===== src/rtl/dmem_arbiter.sv =====
`default_nettype none
// ============================================================================
// Module      : dmem_arbiter
// Description : Owns the single data-memory port. Arbitrates between the
//               committed-store path (ROB head) and the speculative load
//               path (memory reservation station), keeps one request
//               outstanding, and routes the response back to its requester.
//               Load responses made stale by a pipeline flush are dropped.
// Revision    : 1.0 - initial release
// ============================================================================
module dmem_arbiter #(
    parameter int ROB_IDX_W    = 5,
    parameter int STARVE_LIMIT = 4
) (
    input  logic                 clk,
    input  logic                 rst,
    input  logic                 flush,

    input  logic                 ld_req_valid,
    input  logic [31:0]          ld_req_addr,
    input  logic [3:0]           ld_req_rmask,
    input  logic [ROB_IDX_W-1:0] ld_req_tag,
    output logic                 ld_req_ready,
    output logic                 ld_resp_valid,
    output logic [31:0]          ld_resp_rdata,
    output logic [ROB_IDX_W-1:0] ld_resp_tag,

    input  logic                 st_req_valid,
    input  logic [31:0]          st_req_addr,
    input  logic [3:0]           st_req_wmask,
    input  logic [31:0]          st_req_wdata,
    output logic                 st_req_ready,
    output logic                 st_done,

    output logic [31:0]          dmem_addr,
    output logic [3:0]           dmem_rmask,
    output logic [3:0]           dmem_wmask,
    output logic [31:0]          dmem_wdata,
    input  logic [31:0]          dmem_rdata,
    input  logic                 dmem_resp,

    output logic                 busy
);

    typedef enum logic [1:0] {
        IDLE         = 2'd0,
        LOAD_WAIT    = 2'd1,
        STORE_WAIT   = 2'd2,
        LOAD_DISCARD = 2'd3
    } state_e;

    localparam logic [3:0] c_STARVE_LIMIT = 4'(STARVE_LIMIT);

    state_e                 state_q, state_d;
    logic [31:0]            addr_q, addr_d;
    logic [3:0]             rmask_q, rmask_d;
    logic [3:0]             wmask_q, wmask_d;
    logic [31:0]            wdata_q, wdata_d;
    logic [ROB_IDX_W-1:0]   tag_q, tag_d;
    logic [3:0]             streak_q, streak_d;

    logic                   w_idle;
    logic                   w_ld_priority;
    logic                   w_ld_grant;
    logic                   w_st_grant;
    logic                   w_unused_addr_lsbs;

    // Loads address whole words; the byte offset is carried by the mask.
    assign w_unused_addr_lsbs = ^ld_req_addr[1:0];

    // Arbitration: stores win ties until the waiting load has been passed
    // over STARVE_LIMIT times in a row. A load never enters during a flush.
    assign w_idle        = (state_q == IDLE);
    assign w_ld_priority = (streak_q == c_STARVE_LIMIT);
    assign ld_req_ready  = w_idle && !flush && !(st_req_valid && !w_ld_priority);
    assign st_req_ready  = w_idle && !(ld_req_valid && !flush && w_ld_priority);
    assign w_ld_grant    = ld_req_valid && ld_req_ready;
    assign w_st_grant    = st_req_valid && st_req_ready;

    assign dmem_addr     = addr_q;
    assign dmem_rmask    = rmask_q;
    assign dmem_wmask    = wmask_q;
    assign dmem_wdata    = wdata_q;
    assign ld_resp_rdata = dmem_rdata;
    assign ld_resp_tag   = tag_q;
    assign busy          = !w_idle;

    // Next-state, request capture, response routing and starvation tracking.
    always_comb begin
        state_d       = state_q;
        addr_d        = addr_q;
        rmask_d       = rmask_q;
        wmask_d       = wmask_q;
        wdata_d       = wdata_q;
        tag_d         = tag_q;
        streak_d      = streak_q;
        ld_resp_valid = 1'b0;
        st_done       = 1'b0;

        case (state_q)
            IDLE: begin
                if (w_ld_grant) begin
                    addr_d   = {ld_req_addr[31:2], 2'b00};
                    rmask_d  = ld_req_rmask;
                    wmask_d  = 4'b0000;
                    tag_d    = ld_req_tag;
                    streak_d = 4'd0;
                    state_d  = LOAD_WAIT;
                end else if (w_st_grant) begin
                    addr_d  = st_req_addr;
                    rmask_d = 4'b0000;
                    wmask_d = st_req_wmask;
                    wdata_d = st_req_wdata;
                    state_d = STORE_WAIT;
                    if (ld_req_valid && !w_ld_priority) begin
                        streak_d = streak_q + 4'd1;
                    end
                end
            end
            LOAD_WAIT: begin
                if (dmem_resp) begin
                    // A flush in the response cycle kills the result too.
                    ld_resp_valid = !flush;
                    rmask_d       = 4'b0000;
                    wmask_d       = 4'b0000;
                    state_d       = IDLE;
                end else if (flush) begin
                    state_d = LOAD_DISCARD;
                end
            end
            LOAD_DISCARD: begin
                // Memory cannot abort; keep the request up and swallow the reply.
                if (dmem_resp) begin
                    rmask_d = 4'b0000;
                    wmask_d = 4'b0000;
                    state_d = IDLE;
                end
            end
            STORE_WAIT: begin
                // Committed stores are architectural, so flush has no effect here.
                if (dmem_resp) begin
                    st_done = 1'b1;
                    rmask_d = 4'b0000;
                    wmask_d = 4'b0000;
                    state_d = IDLE;
                end
            end
            default: begin
                state_d = IDLE;
            end
        endcase

        if (!ld_req_valid) begin
            streak_d = 4'd0;
        end
    end

    // State and request registers with synchronous reset.
    always_ff @(posedge clk) begin
        if (rst) begin
            state_q  <= IDLE;
            addr_q   <= 32'd0;
            rmask_q  <= 4'd0;
            wmask_q  <= 4'd0;
            wdata_q  <= 32'd0;
            tag_q    <= '0;
            streak_q <= 4'd0;
        end else begin
            state_q  <= state_d;
            addr_q   <= addr_d;
            rmask_q  <= rmask_d;
            wmask_q  <= wmask_d;
            wdata_q  <= wdata_d;
            tag_q    <= tag_d;
            streak_q <= streak_d;
        end
    end

endmodule
`default_nettype wire

===== config.mk =====
export PLATFORM = asap7
export DESIGN_NAME = dmem_arbiter
export DESIGN_NICKNAME = d
export VERILOG_FILES = /design/src/rtl/dmem_arbiter.sv
export SDC_FILE = /design/constraint.sdc
export NUM_CORES = 1
export LEC_CHECK = 0
export ABC_CLOCK_PERIOD_IN_PS = 979
export BUFFER_PORTS_ARGS = -buffer_cell BUFx3_ASAP7_75t_R
export CORE_AREA = 0.8 0.8 12.8 13
export CORNER = WC
export DETAILED_ROUTE_END_ITERATION = 8
export DIE_AREA = 0 0 13.6 13.8
export GPL_TIMING_DRIVEN = 0
export PLACE_DENSITY = 0.78
export SYNTH_ARGS = -nofsm -noshare
export SYNTH_HDL_FRONTEND = slang
export SYNTH_SLANG_ARGS = --single-unit

===== constraint.sdc =====
# times in ps, capacitances in fF
create_clock -name clk -period 979 [get_ports clk]
set_input_delay 97.9 -clock clk [delete_from_list [all_inputs] [get_ports clk]]
set_output_delay 97.9 -clock clk [all_outputs]
set_load 5 [all_outputs]

==> results.toml, run 1 <==
[outcome]
outcome = "completed"

[synth]
ys_ff_latch = 83
yosysTopAreaCell = "DFFHQNx1"
async_reset_ff_frac = 0
syn_avg_cell_area_um2 = 0.121
ys_seq_area_frac = 0.384
synth_nets = 670
synth_area_leaders = "DFFHQNx1, BUFx2, OA21x2"
synth_warnings = 1
ys.flop_type = "DFFHQNx1"
syn_area_um2 = 63.0
netlist_instances = 523
yosys.cell_types.count = 27
synth_top_area_share = 0.384

[clock_tree]
cts_sinks = 83
cts_buffer_depth = 2
clk_pin_slew_ps = 38
cts_resized = 0
cts_made_buffers = 9
htree_levels = 3
cts_setup_buffers = 0
cts_hold_buf = 0
cts_root_buffer = "BUFx4"
clk_latency_ps = 93
cts_tree = "done"

[sta]
finalSetupViolations = 0
finalCriticalPeriod_ps = 590
hold_slack_ps = 13.2
slew_headroom = 0.649
timing.fmax_ghz = 1.69
tightest_slew_ps = 112
fin_crit_sh = 0.603
finalSetupTns_ps = 0
finClkSkew_ps = 6.16
hold_violations = 0
rsz0062_at_grt = "false"
finalWorstSetupSlack_ps = 389
drv_slew = 0

[finish]
n_fill_cell = 800
nets = 907
seqCellArea_um2 = 24.2
layout-drive-gt1-share = 0.662
area_delta_synth_final_pct = 38.2
final_cells = 853
multi_input_area_um2 = 25.9
diodes = 0

[critical_path]
r2r-end = "dmem_wdata[9]$_SDFFE_PP0P_"
cp_max_fo = 10
path_class = "register to output port"
reg2reg_depth = 6
end_kind = "output port"
worstPathArrival_ps = 492
critical_path_required_ps = 881
critical_path.startpoint_type = "register"
r2r_start = "streak_q[0]$_SDFFE_PP0P_"
r2r_setup_slack_ps = 515

[grt]
grt_pass1_wl_um = 2640
grt_max_degree = 13
grt_pass1_vias = 5610
grt-ovfl-total = 0
grt_use_total = 0.111

[route]
vias_per_cell = 6.84
wl_m3_um = 744
drc_errors = 0
ant_nets = 0
vias = 5838
wl_m4_um = 289
first_iter_violations = 151
wirelength_um = 1740
drt_first_pass_iters = 4
drt-wirelength-per-cell_um = 2.03
dr.max_layer_used = "M5"
m2_length_um = 605

[min_path]
min_to = "state_q[1]$_SDFFE_PP0P_"
hold_depth = 2
hp-start = "rst"
hold_path_class = "input pin to register"

[job]
cap_violations = 0

[floorplanning]
rows = 45
die_area_um2 = 188
die_x_um = 13.6
ios = 261
start_util = 0.433
die_y_um = 13.8
coreArea_um2 = 146

[place]
hpwl_um = 1370
dp_slack_ps = 483
gp_congestion = 0.590
port_buffers = 226
dp_cells = 839

[pwr]
pwr_density_cell_nw_per_um2 = 2430
p_leak_uw = 1.25
total_power_uw = 212
ir_drop_mv = 0.738
-- per-layer routing --
metal,up-vias,GRT usage
M7,-,0
M6,0,0
M5,0,0.0444
M4,121,0.0650
M3,515,0.201
M2,2977,0.238
M1,2225,-
-- registers in the layout, indices dropped and copies added, names as in the netlist --
name,count
dmem_rmask,4
ld_resp_tag,5
dmem_addr,32
state_q,2
dmem_wdata,32
streak_q,4
dmem_wmask,4
-- critical path, stage by stage, from the launching register on --
cell and delay, ps:
DFFHQNx1 110, NAND2x1 35, OR5x1 90, BUFx6f 43
BUFx2 46, AND2x2 37, BUFx3 35
-- placed cells by master (no fill, tap or decap), drive strengths merged, types with 3 or more instances in the layout --
cell type  instances
AND2               4
AND3              11
AND4               6
AO21              43
AO32               3
AO33              30
AOI21              8
BUF              355
DFFHQN            83
INV               90
NAND2              5
OA21              63
OA211             45
OA31               3
OR3                5
-- cell type report --
type,count,share of cell area
clock buffers,13,0.0186
inverters,89,0.0447
plain buffers,116,0.104
multi-input cells,235,0.297
well taps,90,0.0301
flip-flops and latches,83,0.278
clock inverters,1,0.000837
repair buffers,226,0.227
-- worst max-delay path by stage --
stage / depth (start not counted) / slack [ps] / end / from
5_1_grt: 6 / 370 / st_req_ready / streak_q[0]$_SDFFE_PP0P_
4_1_cts: 6 / 388 / st_req_ready / streak_q[0]$_SDFFE_PP0P_
6_report: 6 / 389 / st_req_ready / streak_q[0]$_SDFFE_PP0P_
2_1_floorplan: 5 / 544 / st_req_ready / streak_q[0]$_SDFFE_PP0P_
3_3_place_gp: 7 / 485 / st_req_ready / ld_req_valid
3_5_place_dp: 7 / 483 / st_req_ready / ld_req_valid
-- Yosys cell counts (5+ instances only) --
master / number
BUFx2: 89
INVx1: 89
DFFHQNx1: 83
OA21x2: 63
OA211x2: 45
AO21x1: 43
AO33x2: 30
BUFx3: 22
AND3x1: 11
AOI21x1: 8
AND4x1: 6
NAND2x1: 5
OR3x1: 5
-- power breakdown --
part / switching, µW / internal (µW) / total [µW]
logic: 35.2 / 36.8 / 73.0
clock network: 25.8 / 24.3 / 50.1
registers: 1.86 / 86.7 / 88.8
total: 62.8 / 148 / 212
-- stage by stage --
stage | utilization | cell area, µm²
floorplan | - | 63.0
global placement | 0.587 | 85.4
detailed placement | 0.587 | 85.4
CTS | 0.598 | 87.1
global route | 0.598 | 87.1
finish | 0.598 | 87.1
-- cell families (layout without fill, tap and decap cells) --
group                  Yosys count  after routing  synth area share
flip-flops                      83             83             0.384
AO/OA/AOI/OAI                  199            199             0.357
buffers and inverters          205            445             0.205
AND/OR/NAND/NOR                 36             36            0.0537
Power figures use the tool's default switching activity.
==> run 2, diff against run 1 <==
ABC_CLOCK_PERIOD_IN_PS = 580   (was 979)
clock period = 580 ps   (was 979 ps; I/O delays follow)
==> results.toml, run 2 (same netlist as run 1, synthesis figures left out) <==
[route]
first_iter_violations = 164
vias = 5859
drc_errors = 0
wirelength_um = 1740
vias_per_cell = 6.84
drt-wirelength-per-cell_um = 2.03
ant_nets = 0
drt_first_pass_iters = 4

[clock_tree]
cts_setup_buffers = 0
clk_latency_ps = 94
clk_pin_slew_ps = 37
cts_root_buffer = "BUFx4"
htree_levels = 3
cts_resized = 0
cts_buffer_depth = 2
cts_made_buffers = 9
cts_sinks = 83
cts_tree = "done"

[floorplanning]
die_area_um2 = 188
die_x_um = 13.6
die_y_um = 13.8
start_util = 0.433
ios = 261
rows = 45
coreArea_um2 = 146

[job]
cap_violations = 0

[critical_path]
cp_max_fo = 10
critical_path.startpoint_type = "register"
worstPathArrival_ps = 493
critical_path_required_ps = 522
r2r_start = "streak_q[0]$_SDFFE_PP0P_"
reg2reg_depth = 6
end_kind = "output port"
r2r_setup_slack_ps = 115
r2r-end = "dmem_wdata[9]$_SDFFE_PP0P_"
path_class = "register to output port"

[min_path]
hold_depth = 3
hold_path_class = "input pin to register"
min_to = "dmem_rmask[2]$_SDFFE_PP0P_"
hp-start = "ld_req_rmask[2]"

[sta]
hold_slack_ps = 14.9
finalSetupViolations = 0
finalSetupTns_ps = 0
finClkSkew_ps = 6.18
finalCriticalPeriod_ps = 551
finalWorstSetupSlack_ps = 29.1
drv_slew = 0
slew_headroom = 0.648
hold_violations = 0
rsz0062_at_grt = "false"
timing.fmax_ghz = 1.82
tightest_slew_ps = 113
fin_crit_sh = 0.950

[pwr]
total_power_uw = 357
p_leak_uw = 1.26
pwr_density_cell_nw_per_um2 = 4080
ir_drop_mv = 1.24

[finish]
final_cells = 857
area_delta_synth_final_pct = 38.7
layout_commonest_cell = "BUFx3"
layout-drive-gt1-share = 0.664
final_cell_mix = "BUFx3, BUFx2, INVx1"
diodes = 0
nets = 911

[place]
hpwl_um = 1370
dp_cells = 839
port_buffers = 226
gp_congestion = 0.590
dp_slack_ps = 119

[grt]
grt_use_total = 0.111
grt_pass1_wl_um = 2650
grt_max_degree = 13
grt-ovfl-total = 0
grt_pass1_vias = 5633

[outcome]
outcome = "completed"
## run 2: cell count changes in the layout (fill, tap and decap cells not counted), sizes merged
cell / change
BUF: +4
## run 2: power by group
part,switching [µW],leakage (µW),internal [µW]
Combinational,59.6,1.00,62.4
Sequential,3.15,0.227,146
Clock,43.2,0.0296,41.0
Total,106,1.26,250
## run 2: metrics by stage
| step | util | area (µm²) |
|---|---|---|
| 2_1_floorplan | - | 63.0 |
| 3_3_place_gp | 0.587 | 85.4 |
| 5_1_grt | 0.600 | 87.4 |
| 4_1_cts | 0.600 | 87.4 |
| 3_5_place_dp | 0.587 | 85.4 |
| 6_report | 0.600 | 87.4 |
## run 2: final cells by class
| class | instances | area (µm²) |
|---|---|---|
| clock inverters | 1 | 0.0729 |
| multi-input cells | 235 | 25.9 |
| clock buffers | 13 | 1.62 |
| repair buffers | 230 | 20.1 |
| well taps | 90 | 2.62 |
| plain buffers | 116 | 9.05 |
| inverters | 89 | 3.89 |
| fillers | 802 | 58.2 |
| flip-flops and latches | 83 | 24.2 |
## run 2: critical path, cell delays in order (launching register included)
cell and delay [ps]:
DFFHQNx1 110, NAND2x1 35, OR5x1 90, BUFx6f 43, BUFx2 46, AND2x2 37, BUFx3 35
## run 2: worst max path at each step
stage | from | endpoint | slack (ps) | depth (start not counted)
detailed placement | streak_q[0]$_SDFFE_PP0P_ | dmem_wdata[11]$_SDFFE_PP0P_ | 119 | 6
CTS | streak_q[0]$_SDFFE_PP0P_ | st_req_ready | 29 | 6
global route | streak_q[0]$_SDFFE_PP0P_ | st_req_ready | 11 | 6
floorplan | streak_q[0]$_SDFFE_PP0P_ | dmem_wdata[10]$_SDFFE_PP0P_ | 166 | 6
global placement | streak_q[0]$_SDFFE_PP0P_ | dmem_wdata[9]$_SDFFE_PP0P_ | 125 | 6
finish | streak_q[0]$_SDFFE_PP0P_ | st_req_ready | 29 | 6
## run 2: per-layer routing
layer / share of wire / GRT usage / wire [µm] / vias to the layer above
M7: 0 / 0 / 0 / -
M6: 0 / 0 / 0 / 0
M5: 0.055 / 0.0444 / 96 / 0
M4: 0.16 / 0.0620 / 283 / 127
M3: 0.43 / 0.202 / 745 / 520
M2: 0.35 / 0.241 / 612 / 2979
M1: - / - / - / 2233
## run 2: timing repair
item                                    in CTS  in global routing
hold endpoints to repair                     2                  0
endpoints found under the setup margin       0                  0
hold buffers                                 4                  0
